[config.mk]
export PLATFORM = ihp-sg13g2
export DESIGN_NAME = cordic_vec_scheduler_flat
export DESIGN_NICKNAME = d
export VERILOG_FILES = /design/src/rtl/cordic_vec_scheduler_pkg.sv /design/src/rtl/cordic_vec_scheduler_if.sv /design/src/rtl/cordic_vec_scheduler_rr_arbiter.sv /design/src/rtl/cordic_vec_scheduler.sv /design/src/flat_wrapper.sv
export SDC_FILE = /design/constraint.sdc
export NUM_CORES = 1
export LEC_CHECK = 0
export ABC_AREA = 1
export BUFFER_PORTS_ARGS = -buffer_cell sg13g2_buf_4
export CAP_MARGIN = 20
export CELL_PAD_IN_SITES_DETAIL_PLACEMENT = 0
export CELL_PAD_IN_SITES_GLOBAL_PLACEMENT = 2
export CORE_MARGIN = 17
export CORE_UTILIZATION = 35
export DETAILED_ROUTE_END_ITERATION = 16
export PLACE_DENSITY = 0.95
export SETUP_SLACK_MARGIN = 0.05
export SYNTH_ARGS = -nofsm -noshare
export SYNTH_HDL_FRONTEND = slang
export SYNTH_SLANG_ARGS = --single-unit
export TNS_END_PERCENT = 20
[constraint.sdc]
create_clock -name clk -period 4.15 [get_ports clk]
set_clock_uncertainty 0.2 [all_clocks]
set_input_delay 0.415 -clock clk [delete_from_list [all_inputs] [get_ports clk]]
set_output_delay 0.415 -clock clk [all_outputs]
set_load 0.05 [all_outputs]
[src/rtl/cordic_vec_scheduler_pkg.sv]
// cordic_vec_scheduler_pkg: widths and helpers shared by the CORDIC scheduler slice.
package cordic_vec_scheduler_pkg;

  localparam int unsigned WORD_WIDTH     = 16;
  localparam int unsigned PHASE_WIDTH    = 16;  // unsigned U(9,7) degrees
  localparam int unsigned ITERATIONS     = 16;
  localparam int unsigned CORDIC_LATENCY = ITERATIONS - 1;

  typedef logic [WORD_WIDTH-1:0]  word_t;
  typedef logic [PHASE_WIDTH-1:0] phase_t;

  function automatic int unsigned id_width(input int unsigned num_req);
    return (num_req > 1) ? $clog2(num_req) : 1;
  endfunction

endpackage

[src/rtl/cordic_vec_scheduler_if.sv]
// cordic_vec_scheduler_if: requester operand bus and result bus of the CORDIC scheduler.
interface cordic_vec_scheduler_if #(
  parameter int unsigned NUM_REQ = 4,
  parameter int unsigned ID_W    = 2
);
  import cordic_vec_scheduler_pkg::*;

  logic [NUM_REQ-1:0]            req_valid;
  logic [NUM_REQ-1:0]            req_ready;
  logic [NUM_REQ*WORD_WIDTH-1:0] req_x;
  logic [NUM_REQ*WORD_WIDTH-1:0] req_y;
  logic                          res_valid;
  logic [ID_W-1:0]               res_id;
  phase_t                        res_phase;

  modport master (
    output req_valid, req_x, req_y,
    input  req_ready, res_valid, res_id, res_phase
  );

  modport slave (
    input  req_valid, req_x, req_y,
    output req_ready, res_valid, res_id, res_phase
  );

endinterface

[src/rtl/cordic_vec_scheduler_rr_arbiter.sv]
// cordic_vec_scheduler_rr_arbiter: combinational round-robin pick, scanning from i_rr_ptr upward.
module cordic_vec_scheduler_rr_arbiter #(
  parameter int unsigned NUM_REQ = 4,
  parameter int unsigned ID_W    = 2
) (
  input  logic [NUM_REQ-1:0] i_eligible,
  input  logic [ID_W-1:0]    i_rr_ptr,
  output logic [NUM_REQ-1:0] o_grant,
  output logic [ID_W-1:0]    o_grant_idx,
  output logic               o_grant_any
);

  logic [ID_W-1:0] w_idx;

  // First eligible requester at or after the pointer wins.
  always_comb begin
    o_grant     = '0;
    o_grant_idx = '0;
    o_grant_any = 1'b0;
    w_idx       = '0;
    for (int unsigned k = 0; k < NUM_REQ; k++) begin
      w_idx = ID_W'((32'(i_rr_ptr) + k) % NUM_REQ);
      if (!o_grant_any && i_eligible[w_idx]) begin
        o_grant[w_idx] = 1'b1;
        o_grant_idx    = w_idx;
        o_grant_any    = 1'b1;
      end
    end
  end

endmodule

[src/rtl/cordic_vec_scheduler.sv]
// cordic_vec_scheduler: shares one pipelined vectoring CORDIC among NUM_REQ requesters with
// round-robin arbitration, an in-flight tag pipe and per-requester credit limits.
// Optional statistics counters: define CORDIC_SCHED_STATS_EN.
module cordic_vec_scheduler
  import cordic_vec_scheduler_pkg::*;
#(
  parameter int unsigned NUM_REQ      = 4,
  parameter int unsigned PIPE_LATENCY = CORDIC_LATENCY,
  parameter int unsigned MAX_OUT      = 4,
  parameter int unsigned ID_W         = id_width(NUM_REQ)
) (
  input  logic                  clk,
  input  logic                  rst_n,
  input  logic                  i_flush,
  cordic_vec_scheduler_if.slave io_bus,
  output word_t                 o_cor_x,
  output word_t                 o_cor_y,
  input  phase_t                i_cor_z
`ifdef CORDIC_SCHED_STATS_EN
  ,
  output logic [31:0]           o_stat_ops,
  output logic [31:0]           o_stat_stall
`endif
);

  localparam int unsigned CNT_W = $clog2(MAX_OUT + 1);

  logic [ID_W-1:0]         r_rr_ptr;
  word_t                   r_cor_x, r_cor_y;
  logic [CNT_W-1:0]        r_cnt [NUM_REQ];
  logic [PIPE_LATENCY-1:0] r_tag_vld;
  logic [ID_W-1:0]         r_tag_id [PIPE_LATENCY];
  logic                    r_res_valid;
  logic [ID_W-1:0]         r_res_id;
  phase_t                  r_res_phase;

  logic [NUM_REQ-1:0] w_eligible, w_grant, w_inc, w_dec;
  logic [ID_W-1:0]    w_grant_idx, w_next_ptr, w_issue_id;
  logic               w_grant_any, w_accept, w_issue;
  word_t              w_sel_x, w_sel_y;

  // A requester competes only while it has credit left.
  always_comb begin
    w_eligible = '0;
    for (int i = 0; i < NUM_REQ; i++) begin
      w_eligible[i] = io_bus.req_valid[i] & (r_cnt[i] < CNT_W'(MAX_OUT));
    end
  end

  cordic_vec_scheduler_rr_arbiter #(
    .NUM_REQ (NUM_REQ),
    .ID_W    (ID_W)
  ) u_arb (
    .i_eligible  (w_eligible),
    .i_rr_ptr    (r_rr_ptr),
    .o_grant     (w_grant),
    .o_grant_idx (w_grant_idx),
    .o_grant_any (w_grant_any)
  );

  // Reset also blocks accepts so nothing is taken while state is being cleared.
  assign w_accept         = w_grant_any & ~i_flush & rst_n;
  assign io_bus.req_ready = w_grant & {NUM_REQ{~i_flush & rst_n}};
  assign w_issue          = r_tag_vld[PIPE_LATENCY-1];
  assign w_issue_id       = r_tag_id[PIPE_LATENCY-1];
  assign w_next_ptr       = (w_grant_idx == ID_W'(NUM_REQ - 1)) ? '0 : w_grant_idx + ID_W'(1);
  assign w_inc            = w_grant & {NUM_REQ{w_accept}};

  // Operand mux and per-requester credit return decode.
  always_comb begin
    w_sel_x = '0;
    w_sel_y = '0;
    w_dec   = '0;
    for (int i = 0; i < NUM_REQ; i++) begin
      if (w_grant[i]) begin
        w_sel_x = io_bus.req_x[i*WORD_WIDTH +: WORD_WIDTH];
        w_sel_y = io_bus.req_y[i*WORD_WIDTH +: WORD_WIDTH];
      end
    end
    if (w_issue) w_dec[w_issue_id] = 1'b1;
  end

  // Operand registers and round-robin pointer advance only on accept.
  always_ff @(posedge clk or negedge rst_n) begin
    if (!rst_n) begin
      r_rr_ptr <= '0;
      r_cor_x  <= '0;
      r_cor_y  <= '0;
    end else if (w_accept) begin
      r_rr_ptr <= w_next_ptr;
      r_cor_x  <= w_sel_x;
      r_cor_y  <= w_sel_y;
    end
  end

  // Tag pipe mirrors the CORDIC stages; it never stalls and flush drops every tag.
  always_ff @(posedge clk or negedge rst_n) begin
    if (!rst_n) begin
      r_tag_vld <= '0;
      for (int s = 0; s < PIPE_LATENCY; s++) r_tag_id[s] <= '0;
    end else begin
      r_tag_vld   <= {r_tag_vld[PIPE_LATENCY-2:0], w_accept} & {PIPE_LATENCY{~i_flush}};
      r_tag_id[0] <= w_grant_idx;
      for (int s = 1; s < PIPE_LATENCY; s++) r_tag_id[s] <= r_tag_id[s-1];
    end
  end

  // Credit counters: accept takes one, result issue returns one; both at once cancel.
  always_ff @(posedge clk or negedge rst_n) begin
    if (!rst_n) begin
      for (int i = 0; i < NUM_REQ; i++) r_cnt[i] <= '0;
    end else if (i_flush) begin
      for (int i = 0; i < NUM_REQ; i++) r_cnt[i] <= '0;
    end else begin
      for (int i = 0; i < NUM_REQ; i++) begin
        if (w_inc[i] && !w_dec[i]) r_cnt[i] <= r_cnt[i] + CNT_W'(1);
        else if (w_dec[i] && !w_inc[i]) r_cnt[i] <= r_cnt[i] - CNT_W'(1);
      end
    end
  end

  // Result register captures the CORDIC phase when the oldest tag is valid.
  always_ff @(posedge clk or negedge rst_n) begin
    if (!rst_n) begin
      r_res_valid <= 1'b0;
      r_res_id    <= '0;
      r_res_phase <= '0;
    end else begin
      r_res_valid <= w_issue & ~i_flush;
      if (w_issue && !i_flush) begin
        r_res_id    <= w_issue_id;
        r_res_phase <= i_cor_z;
      end
    end
  end

  assign o_cor_x          = r_cor_x;
  assign o_cor_y          = r_cor_y;
  assign io_bus.res_valid = r_res_valid;
  assign io_bus.res_id    = r_res_id;
  assign io_bus.res_phase = r_res_phase;

`ifdef CORDIC_SCHED_STATS_EN
  logic [31:0] r_stat_ops, r_stat_stall;

  // Free-running wrap-around counters; flush does not touch them.
  always_ff @(posedge clk or negedge rst_n) begin
    if (!rst_n) begin
      r_stat_ops   <= '0;
      r_stat_stall <= '0;
    end else begin
      if (w_accept) r_stat_ops <= r_stat_ops + 32'd1;
      if ((|io_bus.req_valid) && !w_accept) r_stat_stall <= r_stat_stall + 32'd1;
    end
  end

  assign o_stat_ops   = r_stat_ops;
  assign o_stat_stall = r_stat_stall;
`endif

endmodule

[src/flat_wrapper.sv]
// flat-port wrapper written by rule: the top's interface ports become plain ports
module cordic_vec_scheduler_flat import cordic_vec_scheduler_pkg::*;
#(
  parameter int unsigned NUM_REQ      = 4,
  parameter int unsigned PIPE_LATENCY = CORDIC_LATENCY,
  parameter int unsigned MAX_OUT      = 4,
  parameter int unsigned ID_W         = id_width(NUM_REQ)
)
  (clk, rst_n, i_flush, o_cor_x, o_cor_y, i_cor_z, io_bus_req_valid, io_bus_req_x, io_bus_req_y, io_bus_req_ready, io_bus_res_valid, io_bus_res_id, io_bus_res_phase);
  cordic_vec_scheduler_if #(.NUM_REQ(NUM_REQ), .ID_W(ID_W)) io_bus_i ();
  input  logic clk;
  input  logic rst_n;
  input  logic i_flush;
  output word_t o_cor_x;
  output word_t o_cor_y;
  input  phase_t i_cor_z;
  input wire logic [$bits(io_bus_i.req_valid)-1:0] io_bus_req_valid;
  input wire logic [$bits(io_bus_i.req_x)-1:0] io_bus_req_x;
  input wire logic [$bits(io_bus_i.req_y)-1:0] io_bus_req_y;
  output wire logic [$bits(io_bus_i.req_ready)-1:0] io_bus_req_ready;
  output wire logic [$bits(io_bus_i.res_valid)-1:0] io_bus_res_valid;
  output wire logic [$bits(io_bus_i.res_id)-1:0] io_bus_res_id;
  output wire logic [$bits(io_bus_i.res_phase)-1:0] io_bus_res_phase;
  assign io_bus_i.req_valid = io_bus_req_valid;
  assign io_bus_i.req_x = io_bus_req_x;
  assign io_bus_i.req_y = io_bus_req_y;
  assign io_bus_req_ready = io_bus_i.req_ready;
  assign io_bus_res_valid = io_bus_i.res_valid;
  assign io_bus_res_id = io_bus_i.res_id;
  assign io_bus_res_phase = io_bus_i.res_phase;
  cordic_vec_scheduler #(.NUM_REQ(NUM_REQ), .PIPE_LATENCY(PIPE_LATENCY), .MAX_OUT(MAX_OUT), .ID_W(ID_W)) u_core (.clk(clk), .rst_n(rst_n), .i_flush(i_flush), .io_bus(io_bus_i), .o_cor_x(o_cor_x), .o_cor_y(o_cor_y), .i_cor_z(i_cor_z));
endmodule
==> metrics.log, run 1 <==
[metrics] cell area after synthesis: 9170 sq um
[metrics] first-pass GRT wire length: 34.7 mm
[metrics] Reg2Reg Setup Slack: 1800 ps
[metrics] start-to-end type of the worst setup path: reg2out
[metrics] antenna violation net count after detailed routing: 0
[metrics] setup violators final: 0
[metrics] highest ir drop seen on vdd: 0.00661 V
[metrics] power density over cell area: 338 nW/um^2
[metrics] vias in the first global route: 4904
[metrics] clock buffers created by TritonCTS: 17
[metrics] transition time of the tightest slew-check pin: 250 ps
[metrics] Chip Height: 196 microns
[metrics] yosys warns: 1
[metrics] routability congestion estimate from global placement: 0.618
[metrics] initial cell density of the core: 35.8%
[metrics] global-route usage over all layers: 7.96%
[metrics] instance area at placement: 12300 sq um
[metrics] final antenna diode count: 0
[metrics] antenna violations before repair: 0
[metrics] area fraction of the dominant cell type after synthesis: 58.8%
[metrics] reported leakage power: 880 nW
[metrics] Synth Register Bits: 110
[metrics] Critical Path Source Type: flip-flop
[metrics] final core area utilization: 52.1%
[metrics] share of the cycle needed by the critical path after routing: 57.5%
[metrics] total die area: 38300 sq um
[metrics] # Post-CTS Setup Buffers: 0
[metrics] count of final max-slew check failures: 0
[metrics] most frequent cells after synthesis: 110 x sg13g2_dfrbpq_1, 66 x sg13g2_nand2_1, 52 x sg13g2_inv_1
[metrics] clock latency on the worst-skew pair: 300 ps
[metrics] dominant cells by area after synthesis: sg13g2_dfrbpq_1 59%, sg13g2_a22oi_1 5.9%, sg13g2_nand2_1 5.2%
[metrics] pins over their fanout limit: 1
[metrics] worst path arrival time: 1770 ps
[metrics] Top Ports: 206
[metrics] post-DP HPWL: 18.4 mm
[metrics] compound-gate portion of the synthesized area: 16.1%
[metrics] f_max: 419 MHz
[metrics] number of design rule violations left after detail routing: 0
[metrics] quantity of I/O buffers inserted on ports: 205
[metrics] Fillers: 1411
[metrics] CTS tree: built
[metrics] n_taps: 0
[metrics] core area: 25600 sq um
[metrics] TritonCTS sink count: 110
[metrics] library cell occupying the most area in the post-synthesis netlist: sg13g2_dfrbpq_1
[metrics] total number of vias: 4668
[metrics] post-synthesis mux area share: 3.37%
[metrics] kind of capture point of the worst setup path: primary output
[metrics] post-detailed-route wirelength per cell: 29.2 microns
[metrics] required time of the critical path: 3530 ps
[metrics] Synth Net Count: 660
[metrics] count of hold buffers inserted by post-cts repair: 18
[metrics] share of final-layout standard cells stronger than drive strength 1: 32.6%
[metrics] PostCTS Resize Cnt: 0
[metrics] maximum number of pins on one net before global-route repair: 17
[metrics] DIE WIDTH: 196 microns
[metrics] Clock transition at path regs: 30 ps
[metrics] area overhead of the layout relative to synthesis: 45.7%
[metrics] wire length on Metal2: 12.3 mm
[metrics] std cell rows: 42
[metrics] DRC marker count from the first detailed-route iteration: 220
[metrics] fraction of the mapped netlist area in simple logic gates: 15.7%
[metrics] combinational family with the most area after synthesis: compound AO/OA/AOI/OAI gates
[metrics] unique cell type count in the Yosys netlist: 28
[metrics] share of the synthesized netlist area taken by xor and xnor gates: 0%
[metrics] Rel. slew slack: 90.0%
[metrics] failing checks: hold timing, fanout limit
[metrics] Syn Area/Cell: 18.0 sq um
[metrics] total wire length after detailed routing: 22.7 mm
[metrics] total power consumption of the routed design: 4.52 mW
[metrics] maximum net fanout on the critical path: 5
[metrics] run status: finished, violations left
[metrics] post-route worst hold slack: -5.00 ps
[metrics] Metal3 layer wire length in the routed design: 9.72 mm
[metrics] class of the most critical hold timing path: reg2reg
[metrics] Root Buffer: sg13g2_buf_8
[metrics] Main synth FF type: sg13g2_dfrbpq_1
[metrics] Via density: 6.01
[metrics] post-layout minimum cycle time: 2390 ps
[metrics] final hold violation count: 4
[metrics] GR Overflow Total: 0
[metrics] amount of wire on Metal4 after detailed routing: 660 microns
[metrics] max-cap violations: 0
[metrics] H-tree Lvls: 4
[metrics] total number of nets in the final design: 928
[metrics] post-route standard cell area excluding fillers: 13400 sq um
[metrics] Setup TNS: 0 ps
[metrics] cell with the most instances after synthesis: sg13g2_dfrbpq_1
[metrics] Post-Synthesis Cells: 509
[metrics] RSZ-0062 raised after global routing: no
[metrics] 1st-pass router iterations: 5
[metrics] worst-case clock buffer depth: 2
[metrics] Seq/Total Area, Yosys: 58.8%
layout make-up:
class                   count  area (sq um)  area share, %
flip-flops and latches    110          5390           40.4
repair buffers            274          3650           27.3
multi-input cells         317          3220           24.1
clock buffers              17           749           5.61
inverters                  57           330           2.47
clock inverters             2          10.9         0.0815
layout by cell type, fill, tap and decap left out, types with 4 or more instances in the layout:
cell type and n:
sg13g2_nor2_2 7, sg13g2_o21ai_1 7, sg13g2_nand2_2 14, sg13g2_a22oi_1 50, sg13g2_nor2b_1 17, sg13g2_buf_1 50, sg13g2_a21o_1 10, sg13g2_buf_4 205
sg13g2_inv_2 4, sg13g2_mux2_1 17, sg13g2_nor3_1 5, sg13g2_buf_16 16, sg13g2_inv_1 54, sg13g2_a21oi_1 35, sg13g2_nand3_1 39, sg13g2_a221oi_1 25
sg13g2_dfrbpq_1 110, sg13g2_dlygate4sd3_1 19, sg13g2_nor2_1 12, sg13g2_nand2_1 66, sg13g2_a21oi_2 4
cell families after synthesis:
logic type,Yosys count
AOI/OAI and AO/OA,131
buffers and inverters,82
DFF,110
muxes,17
and+or+nand+nor,169
final timing paths:
kind	start	to	cells past startpoint
worst min register to register	u_core.r_tag_id[8]	u_core.r_tag_id[6]	0
worst min-delay path	u_core.r_tag_id[8]	u_core.r_tag_id[6]	0
worst max register to register	u_core.r_rr_ptr[1]	u_core.o_cor_x[8]	14
max in group asynchronous	rst_n	u_core.io_bus.res_phase[5]	5
min in group asynchronous	rst_n	u_core.r_tag_id[29]	1
worst max-delay path	u_core.r_rr_ptr[1]	io_bus_req_ready[1]	12
sequential cells by signal, summed over array words and instances, names as in the netlist:
signal and flops:
u_core.io_bus.res_phase 16, u_core.io_bus.res_valid 1, u_core.r_tag_vld 15, u_core.r_rr_ptr 2, u_core.o_cor_y 16, u_core.io_bus.res_id 2
u_core.r_tag_id 28, u_core.r_cnt 12, u_core.o_cor_x 16, u_core.w_issue_id 2
worst max-delay path, cell delays in order, from the launching register on:
cell,delay [ps]
sg13g2_dfrbpq_1,230
sg13g2_buf_1,210
sg13g2_nand2_2,110
sg13g2_nand2_2,60
sg13g2_inv_2,40
sg13g2_nand2_2,40
sg13g2_nand2_2,70
sg13g2_nor2b_2,100
sg13g2_nand3_1,160
sg13g2_nand3_1,80
sg13g2_nand2_2,80
sg13g2_nor2_2,130
sg13g2_buf_4,170
per-stage QoR:
| step | hold WS [ps] | setup WS [ps] | instances |
|---|---|---|---|
| after floorplan | -16.4 | 2170 | 509 |
| after global routing | 5.58 | 1620 | 777 |
| after CTS | 0.443 | 1750 | 776 |
| after detailed placement | -15.8 | 1800 | 739 |
| after global placement | -14.5 | 1830 | 739 |
| final | -5.00 | 1760 | 777 |
metal layers:
layer   vias to the layer above  share of wire (%)  track usage, %
Metal5                        -                  0               0
Metal4                        0                2.9           0.150
Metal3                      101                 43            12.1
Metal2                     2162                 54            20.5
Metal1                     2405                  -               -
report_power, final:
group / switching, mW / internal (mW)
registers: 0.108 / 1.91
clock network: 0.291 / 0.578
logic: 0.997 / 0.630
total: 1.40 / 3.12
No activity file was read; power rests on OpenSTA's default activity.
==> run 2: changes to the inputs <==
--- a/config.mk
+++ b/config.mk
@@ -11,9 +11,9 @@
 export CELL_PAD_IN_SITES_DETAIL_PLACEMENT = 0
 export CELL_PAD_IN_SITES_GLOBAL_PLACEMENT = 2
 export CORE_MARGIN = 17
-export CORE_UTILIZATION = 35
+export CORE_UTILIZATION = 29
 export DETAILED_ROUTE_END_ITERATION = 16
-export PLACE_DENSITY = 0.95
+export PLACE_DENSITY = 0.85
 export SETUP_SLACK_MARGIN = 0.05
 export SYNTH_ARGS = -nofsm -noshare
 export SYNTH_HDL_FRONTEND = slang
==> constraint.sdc (replaced) <==
create_clock -name clk -period 2.1 [get_ports clk]
set_clock_uncertainty 0.2 [all_clocks]
set_input_delay 0.21 -clock clk [delete_from_list [all_inputs] [get_ports clk]]
set_output_delay 0.21 -clock clk [all_outputs]
set_load 0.05 [all_outputs]
==> run 2 against run 1 <==
Sequential cell count unchanged. Via count is 13% higher. Combinational power up 120%. Sequential share of layout area fell by 5.0 points. Sequential power is 99% higher. Worst hold slack improved by 1.3 ps. Wire length rose by 16%. Core utilization down 2.6 points. The flow still finishes with violations (hold timing, fanout limit). Clock power increased by 99%. Count of clock-buffer cells in the layout stayed put. First-iteration DRC count up 70%. Die area rose by 17%.
==> metrics.log, run 2 (same netlist as run 1, synthesis figures left out) <==
[metrics] commonest cells after routing, fill and taps aside: 204 x sg13g2_buf_4, 120 x sg13g2_dlygate4sd3_1, 105 x sg13g2_dfrbpq_1, 63 x sg13g2_nand2_1, 59 x sg13g2_buf_1 (was 205 x sg13g2_buf_4, 110 x sg13g2_dfrbpq_1, 66 x sg13g2_nand2_1, 54 x sg13g2_inv_1)
[metrics] highest ir drop seen on vdd: 0.0161 V (was 0.00661 V)
[metrics] quantity of I/O buffers inserted on ports: 205 (unchanged)
[metrics] Top Ports: 206 (unchanged)
[metrics] setup violators final: 0 (unchanged)
[metrics] CTS tree: built (unchanged)
[metrics] final core area utilization: 49.5% (was 52.1%)
[metrics] end point of the critical path: io_bus_req_ready[3] (was io_bus_req_ready[1])
[metrics] share of final-layout standard cells stronger than drive strength 1: 30.9% (was 32.6%)
[metrics] Clock transition at path regs: 30 ps (about the same)
[metrics] number of design rule violations left after detail routing: 0 (unchanged)
[metrics] total number of nets in the final design: 1048 (was 928)
[metrics] area overhead of the layout relative to synthesis: 66.4% (was 45.7%)
[metrics] Setup TNS: 0 ps (unchanged)
[metrics] RSZ-0062 raised after global routing: yes (was no)
[metrics] register containing the most flip-flops in the final layout: u_core.r_tag_id (unchanged)
[metrics] Setup WS pre-CTS: 68.7 ps (was 1800 ps)
[metrics] final hold violation count: 4 (unchanged)
[metrics] relative contribution of sequential cells to total power: 43.0% (was 44.7%)
[metrics] Via density: 5.87 (was 6.01)
[metrics] n_taps: 0 (unchanged)
[metrics] fraction of power spent switching nets: 31.1% (was 30.9%)
[metrics] Root Buffer: sg13g2_buf_8 (unchanged)
[metrics] Reg2Reg Setup Slack: 160 ps (was 1800 ps)
[metrics] internal power of the cells: 6.43 mW (was 3.12 mW)
[metrics] number of placed instances, taps included: 748 (was 739)
[metrics] final antenna diode count: 0 (unchanged)
[metrics] post-DP HPWL: 19.4 mm (was 18.4 mm)
[metrics] clock buffers created by TritonCTS: 17 (unchanged)
[metrics] global-route usage over all layers: 7.87% (was 7.96%)
[metrics] total number of vias: 5266 (was 4668)
[metrics] transition time of the tightest slew-check pin: 345 ps (was 250 ps)
[metrics] total die area: 44900 sq um (was 38300 sq um)
[metrics] count of final max-slew check failures: 0 (unchanged)
[metrics] required time of the critical path: 1690 ps (was 3530 ps)
[metrics] post-layout minimum cycle time: 1940 ps
[metrics] H-tree Lvls: 4 (unchanged)
[metrics] TritonCTS sink count: 110 (unchanged)
[metrics] worst setup path startpoint: u_core.r_rr_ptr[0] (was u_core.r_rr_ptr[1])
[metrics] pins over their fanout limit: 1 (unchanged)
[metrics] Metal3 layer wire length in the routed design: 10.7 mm (was 9.72 mm)
[metrics] routability congestion estimate from global placement: 0.622 (was 0.618)
[metrics] maximum number of pins on one net before global-route repair: 17 (unchanged)
[metrics] Setup WS post-layout: 157 ps (was 1760 ps)
[metrics] wire length on Metal2: 14.3 mm (was 12.3 mm)
[metrics] antenna violation net count after detailed routing: 0 (unchanged)
[metrics] reported leakage power: 1130 nW (was 880 nW)
[metrics] vias in the first global route: 5460 (was 4904)
[metrics] amount of wire on Metal4 after detailed routing: 1.28 mm (was 660 microns)
[metrics] reg2reg path depth: 15 (was 14)
[metrics] kind of capture point of the worst setup path: primary output (unchanged)
[metrics] antenna violations before repair: 0 (unchanged)
[metrics] 1st-pass router iterations: 4 (was 5)
[metrics] f_max: 515 MHz
[metrics] most common library cell in the layout ignoring fill and taps: sg13g2_buf_4 (unchanged)
[metrics] worst-case clock buffer depth: 2 (unchanged)
[metrics] Critical Path Source Type: flip-flop (unchanged)
[metrics] Rel. slew slack: 86.2% (was 90.0%)
[metrics] DIE WIDTH: 212 microns (was 196 microns)
[metrics] failing checks: hold timing, fanout limit (unchanged)
[metrics] flip-flop count of the largest register after layout: 28 (unchanged)
[metrics] GR Overflow Total: 0 (unchanged)
[metrics] Chip Height: 212 microns (was 196 microns)
[metrics] worst path arrival time: 1530 ps (was 1770 ps)
[metrics] endpoint of the worst-slack reg-to-reg timing path: u_core.o_cor_x[14] (was u_core.o_cor_x[8])
[metrics] run status: finished, violations left (unchanged)
[metrics] number of non-filler instances in the completed layout: 897 (was 777)
[metrics] maximum net fanout on the critical path: 8 (was 5)
[metrics] max-cap violations: 0 (unchanged)
[metrics] startpoint of the lowest-slack register-to-register path: u_core.r_rr_ptr[0] (was u_core.r_rr_ptr[1])
[metrics] DRC marker count from the first detailed-route iteration: 373 (was 220)
[metrics] post-detailed-route wirelength per cell: 29.3 microns (was 29.2 microns)
[metrics] std cell rows: 46 (was 42)
[metrics] start-to-end type of the worst setup path: reg2out (unchanged)
[metrics] first-pass GRT wire length: 39.9 mm (was 34.7 mm)
[metrics] share of total power in the clock network: 18.5% (was 19.3%)
[metrics] share of the cycle needed by the critical path after routing: 92.5%
[metrics] combinational group share of total power: 38.5% (was 36.0%)
[metrics] class of the most critical hold timing path: reg2reg (unchanged)
[metrics] power density over cell area: 612 nW/um^2 (was 338 nW/um^2)
[metrics] core area: 30800 sq um (was 25600 sq um)
[metrics] net switching power of the design: 2.90 mW (was 1.40 mW)
[metrics] initial cell density of the core: 29.8% (was 35.8%)
[metrics] post-route worst hold slack: -3.65 ps (was -5.00 ps)
[metrics] total wire length after detailed routing: 26.3 mm (was 22.7 mm)
[metrics] clock latency on the worst-skew pair: 310 ps (was 300 ps)
## run 2: changes by cell type in the layout (fill, tap and decap cells not counted), moves of 5 or more
| cell | before | now |
|---|---|---|
| sg13g2_buf_1 | 50 | 59 |
| sg13g2_buf_2 | 0 | 8 |
| sg13g2_dfrbpq_1 | 110 | 105 |
| sg13g2_dfrbpq_2 | 0 | 5 |
| sg13g2_dlygate4sd3_1 | 19 | 120 |
## run 2: worst max-delay path, stage by stage (launching register included)
cell	delay [ps]
sg13g2_dfrbpq_2	240
sg13g2_inv_4	60
sg13g2_nand2_2	50
sg13g2_nand2_2	70
sg13g2_inv_2	40
sg13g2_nand2_2	60
sg13g2_nand2_2	60
sg13g2_inv_1	70
sg13g2_nor2_2	70
sg13g2_nand2_1	110
sg13g2_nand3_1	70
sg13g2_nand2_1	100
sg13g2_nor2_2	130
sg13g2_buf_8	120
## run 2: timing repair
item                                    CTS  global route
setup buffers                             1             9
resized for setup                         1            20
endpoints found under the setup margin    2            38
pin swaps                                 1            10
endpoints found under the hold margin    59             5
hold buffers                            116             4
## run 2: per-stage QoR
stage / power (mW) / area [sq um]
after floorplan: 5.91 / 9170
after global placement: 7.10 / 12400
after detailed placement: 7.15 / 12400
after CTS: 9.20 / 15000
after global routing: 9.78 / 15300
final: 9.33 / 15300
## run 2: final cells by class
class                   count  area [sq um]
clock inverters             2          10.9
flip-flops and latches    110          5400
inverters                  57           343
fillers                  1665         15500
repair buffers            394          5490
multi-input cells         317          3260
clock buffers              17           749
## run 2: power groups by stage
stage / combinational, mW / clock, mW / sequential, mW
floorplan: 1.48 / 0 / 4.43
global placement: 3.09 / 0 / 4.02
detailed placement: 3.13 / 0 / 4.02
CTS: 3.44 / 1.75 / 4.01
global route: 3.86 / 1.84 / 4.07
finish: 3.59 / 1.73 / 4.02
## run 2: metal layers
| layer | up-vias | share of wire [%] | global-route usage, % |
|---|---|---|---|
| Metal5 | - | 0 | 0 |
| Metal4 | 0 | 4.9 | 0.462 |
| Metal1 | 2646 | - | - |
| Metal2 | 2460 | 54 | 20.7 |
| Metal3 | 160 | 41 | 11.4 |
## run 2: how the worst min path moves through the flow
stage,startpoint,end,slack (ps),cells after the start
detailed placement,u_core.r_tag_id[21],u_core.r_tag_id[19],-20,0
global route,u_core.r_tag_id[4],u_core.r_tag_id[2],2,0
global placement,u_core.r_tag_id[13],u_core.r_tag_id[11],-20,0
CTS,io_bus_req_x[28],u_core.o_cor_x[12],0.3,4
floorplan,u_core.r_tag_id[12],u_core.r_tag_id[10],-20,0
finish,u_core.r_tag_id[20],u_core.r_tag_id[18],-4,0
==> run 3: changes to the inputs <==
--- a/config.mk
+++ b/config.mk
@@ -11,9 +11,9 @@
 export CELL_PAD_IN_SITES_DETAIL_PLACEMENT = 0
 export CELL_PAD_IN_SITES_GLOBAL_PLACEMENT = 2
 export CORE_MARGIN = 17
-export CORE_UTILIZATION = 29
+export CORE_UTILIZATION = 35
 export DETAILED_ROUTE_END_ITERATION = 16
-export PLACE_DENSITY = 0.85
+export PLACE_DENSITY = 0.95
 export SETUP_SLACK_MARGIN = 0.05
 export SYNTH_ARGS = -nofsm -noshare
 export SYNTH_HDL_FRONTEND = slang
==> constraint.sdc (replaced) <==
create_clock -name clk -period 2.32 [get_ports clk]
set_clock_uncertainty 0.2 [all_clocks]
set_input_delay 0.232 -clock clk [delete_from_list [all_inputs] [get_ports clk]]
set_output_delay 0.232 -clock clk [all_outputs]
set_load 0.05 [all_outputs]
==> run 3 against run 2 <==
The run still ends with hold timing, fanout limit unresolved. Non-clock buffer count is 13 lower. Sequential share of layout area is 0.56 points higher. Critical path type unchanged. Wire length is 1.2% lower. Cell area is 1.7% lower. Core utilization is 9.0 points higher. Die area is 14% lower. Critical endpoint unchanged. Clock power is 10% lower. Sequential power is 9.7% lower. Largest cell class is now flip-flops and latches.
==> metrics.log, run 3 (same netlist as run 1, synthesis figures left out) <==
[metrics] total number of nets in the final design: 1035 (was 1048)
[metrics] number of placed instances, taps included: 743 (was 748)
[metrics] run status: finished, violations left (unchanged)
[metrics] post-route worst hold slack: -2.74 ps (was -3.65 ps)
[metrics] area overhead of the layout relative to synthesis: 63.6% (was 66.4%)
[metrics] class of the most critical hold timing path: reg2reg (unchanged)
[metrics] CTS tree: built (unchanged)
[metrics] commonest cells after routing, fill and taps aside: 203 x sg13g2_buf_4, 109 x sg13g2_dlygate4sd3_1, 109 x sg13g2_dfrbpq_1, 66 x sg13g2_nand2_1, 62 x sg13g2_buf_1 (was 204 x sg13g2_buf_4, 120 x sg13g2_dlygate4sd3_1, 105 x sg13g2_dfrbpq_1, 63 x sg13g2_nand2_1, 59 x sg13g2_buf_1)
[metrics] clock buffers created by TritonCTS: 17 (unchanged)
[metrics] TritonCTS sink count: 110 (unchanged)
[metrics] share of the cycle needed by the critical path after routing: 93.2%
[metrics] RSZ-0062 raised after global routing: yes (unchanged)
[metrics] worst-case clock buffer depth: 2 (unchanged)
[metrics] antenna violations before repair: 0 (unchanged)
[metrics] Via density: 5.84 (was 5.87)
[metrics] max-cap violations: 0 (unchanged)
[metrics] n_taps: 0 (unchanged)
[metrics] final antenna diode count: 0 (unchanged)
[metrics] number of non-filler instances in the completed layout: 884 (was 897)
[metrics] Setup WS pre-CTS: 155 ps (was 68.7 ps)
[metrics] clock latency on the worst-skew pair: 290 ps (was 310 ps)
[metrics] Root Buffer: sg13g2_buf_8 (unchanged)
[metrics] setup violators final: 0 (unchanged)
[metrics] flip-flop count of the largest register after layout: 28 (unchanged)
[metrics] DIE WIDTH: 196 microns (was 212 microns)
[metrics] Rel. slew slack: 89.6% (was 86.2%)
[metrics] global-route usage over all layers: 9.05% (was 7.87%)
[metrics] Critical Path Source Type: flip-flop (unchanged)
[metrics] first-pass GRT wire length: 39.5 mm (was 39.9 mm)
[metrics] total die area: 38300 sq um (was 44900 sq um)
[metrics] GR Overflow Total: 0 (unchanged)
[metrics] Top Ports: 206 (unchanged)
[metrics] final hold violation count: 5 (was 4)
[metrics] antenna violation net count after detailed routing: 0 (unchanged)
[metrics] sequential standard cell area: 5390 sq um (was 5400 sq um)
[metrics] reg2reg path depth: 17 (was 15)
[metrics] startpoint of the lowest-slack register-to-register path: u_core.r_rr_ptr[0] (unchanged)
[metrics] total number of vias: 5163 (was 5266)
[metrics] maximum number of pins on one net before global-route repair: 17 (unchanged)
[metrics] wire length on Metal2: 14.2 mm (was 14.3 mm)
[metrics] share of final-layout standard cells stronger than drive strength 1: 29.5% (was 30.9%)
[metrics] std cell rows: 42 (was 46)
[metrics] post-DP HPWL: 18.6 mm (was 19.4 mm)
[metrics] Chip Height: 196 microns (was 212 microns)
[metrics] highest ir drop seen on vdd: 0.0135 V (was 0.0161 V)
[metrics] amount of wire on Metal4 after detailed routing: 1.42 mm (was 1.28 mm)
[metrics] number of design rule violations left after detail routing: 0 (unchanged)
[metrics] core area: 25600 sq um (was 30800 sq um)
[metrics] vias in the first global route: 5450 (was 5460)
[metrics] routability congestion estimate from global placement: 0.626 (was 0.622)
[metrics] Setup WS post-layout: 158 ps (was 157 ps)
[metrics] most common library cell in the layout ignoring fill and taps: sg13g2_buf_4 (unchanged)
[metrics] register containing the most flip-flops in the final layout: u_core.r_tag_id (unchanged)
[metrics] worst setup path startpoint: u_core.r_rr_ptr[0] (unchanged)
[metrics] H-tree Lvls: 4 (unchanged)
[metrics] initial cell density of the core: 35.8% (was 29.8%)
[metrics] Metal3 layer wire length in the routed design: 10.3 mm (was 10.7 mm)
[metrics] maximum net fanout on the critical path: 7 (was 8)
[metrics] Reg2Reg Setup Slack: 180 ps (was 160 ps)
[metrics] DRC marker count from the first detailed-route iteration: 331 (was 373)
[metrics] f_max: 463 MHz
[metrics] reported leakage power: 830 nW (was 1130 nW)
[metrics] required time of the critical path: 1890 ps (was 1690 ps)
[metrics] kind of capture point of the worst setup path: primary output (unchanged)
[metrics] Fillers: 1223 (was 1665)
[metrics] total wire length after detailed routing: 26.0 mm (was 26.3 mm)
[metrics] quantity of I/O buffers inserted on ports: 205 (unchanged)
[metrics] transition time of the tightest slew-check pin: 261 ps (was 345 ps)
[metrics] endpoint of the worst-slack reg-to-reg timing path: u_core.r_cnt[2] (was u_core.o_cor_x[14])
[metrics] end point of the critical path: io_bus_req_ready[3] (unchanged)
[metrics] hold path startpoint: u_core.r_tag_id[10] (was u_core.r_tag_id[20])
[metrics] pins over their fanout limit: 1 (unchanged)
[metrics] worst path arrival time: 1730 ps (was 1530 ps)
[metrics] post-detailed-route wirelength per cell: 29.4 microns (was 29.3 microns)
[metrics] Clock transition at path regs: 30 ps (about the same)
[metrics] Setup TNS: 0 ps (unchanged)
[metrics] total power consumption of the routed design: 8.30 mW (was 9.33 mW)
[metrics] area taken by multi-input logic gates: 3230 sq um (was 3260 sq um)
[metrics] start-to-end type of the worst setup path: reg2out (unchanged)
[metrics] count of final max-slew check failures: 0 (unchanged)
[metrics] failing checks: hold timing, fanout limit (unchanged)
[metrics] 1st-pass router iterations: 4 (unchanged)
[metrics] post-layout minimum cycle time: 2160 ps
[metrics] power density over cell area: 553 nW/um^2 (was 612 nW/um^2)
run 3: worst min path at each step:
stage                     depth (start not counted)                  end
after floorplan                                   0  u_core.r_tag_id[10]
after global placement                            0  u_core.r_tag_id[23]
after detailed placement                          0  u_core.r_tag_id[13]
after CTS                                         0   u_core.r_tag_id[6]
after global routing                              0   u_core.r_tag_id[8]
final                                             0   u_core.r_tag_id[8]
run 3: final cells by class:
type                    count  share of cell area (%)
inverters                  57                    2.21
flip-flops and latches    110                    35.9
multi-input cells         317                    21.5
repair buffers            381                    35.2
clock inverters             2                  0.0726
clock buffers              17                    5.00
run 3: layer usage:
metal   vias to the layer above  GRT usage, %  part of all wire, %
Metal5                        -             0                    0
Metal4                        0          1.20                  5.5
Metal3                      157          12.8                   40
Metal2                     2392          23.5                   55
Metal1                     2614             -                    -
run 3: per-stage QoR:
stage / utilization [%] / area (sq um)
4_1_cts: 58.0 / 14900
5_1_grt: 58.6 / 15000
3_5_place_dp: 48.1 / 12300
6_report: 58.6 / 15000
3_3_place_gp: 48.1 / 12300
2_1_floorplan: - / 9170
run 3: power breakdown:
group / switching (mW) / internal (mW) / total [mW]
Combinational: 1.86 / 1.26 / 3.12
Sequential: 0.201 / 3.42 / 3.63
Clock: 0.519 / 1.03 / 1.55
run 3: worst max-delay path, cell delays in order, from the launching register on:
cell,delay (ps)
sg13g2_dfrbpq_1,190
sg13g2_buf_2,120
sg13g2_nand3_1,80
sg13g2_nand2_2,80
sg13g2_nor2_2,110
sg13g2_nor2b_2,180
sg13g2_nand3_1,140
sg13g2_buf_1,100
sg13g2_nand3_1,40
sg13g2_nand2_1,110
sg13g2_nor2_2,150
sg13g2_buf_8,130
run 3: timing repair:
action                                  CTS  global route
hold buffers                            109             0
endpoints found under the setup margin    0            34
endpoints found under the hold margin    54             0
setup buffers                             0            13
resized for setup                         0            10
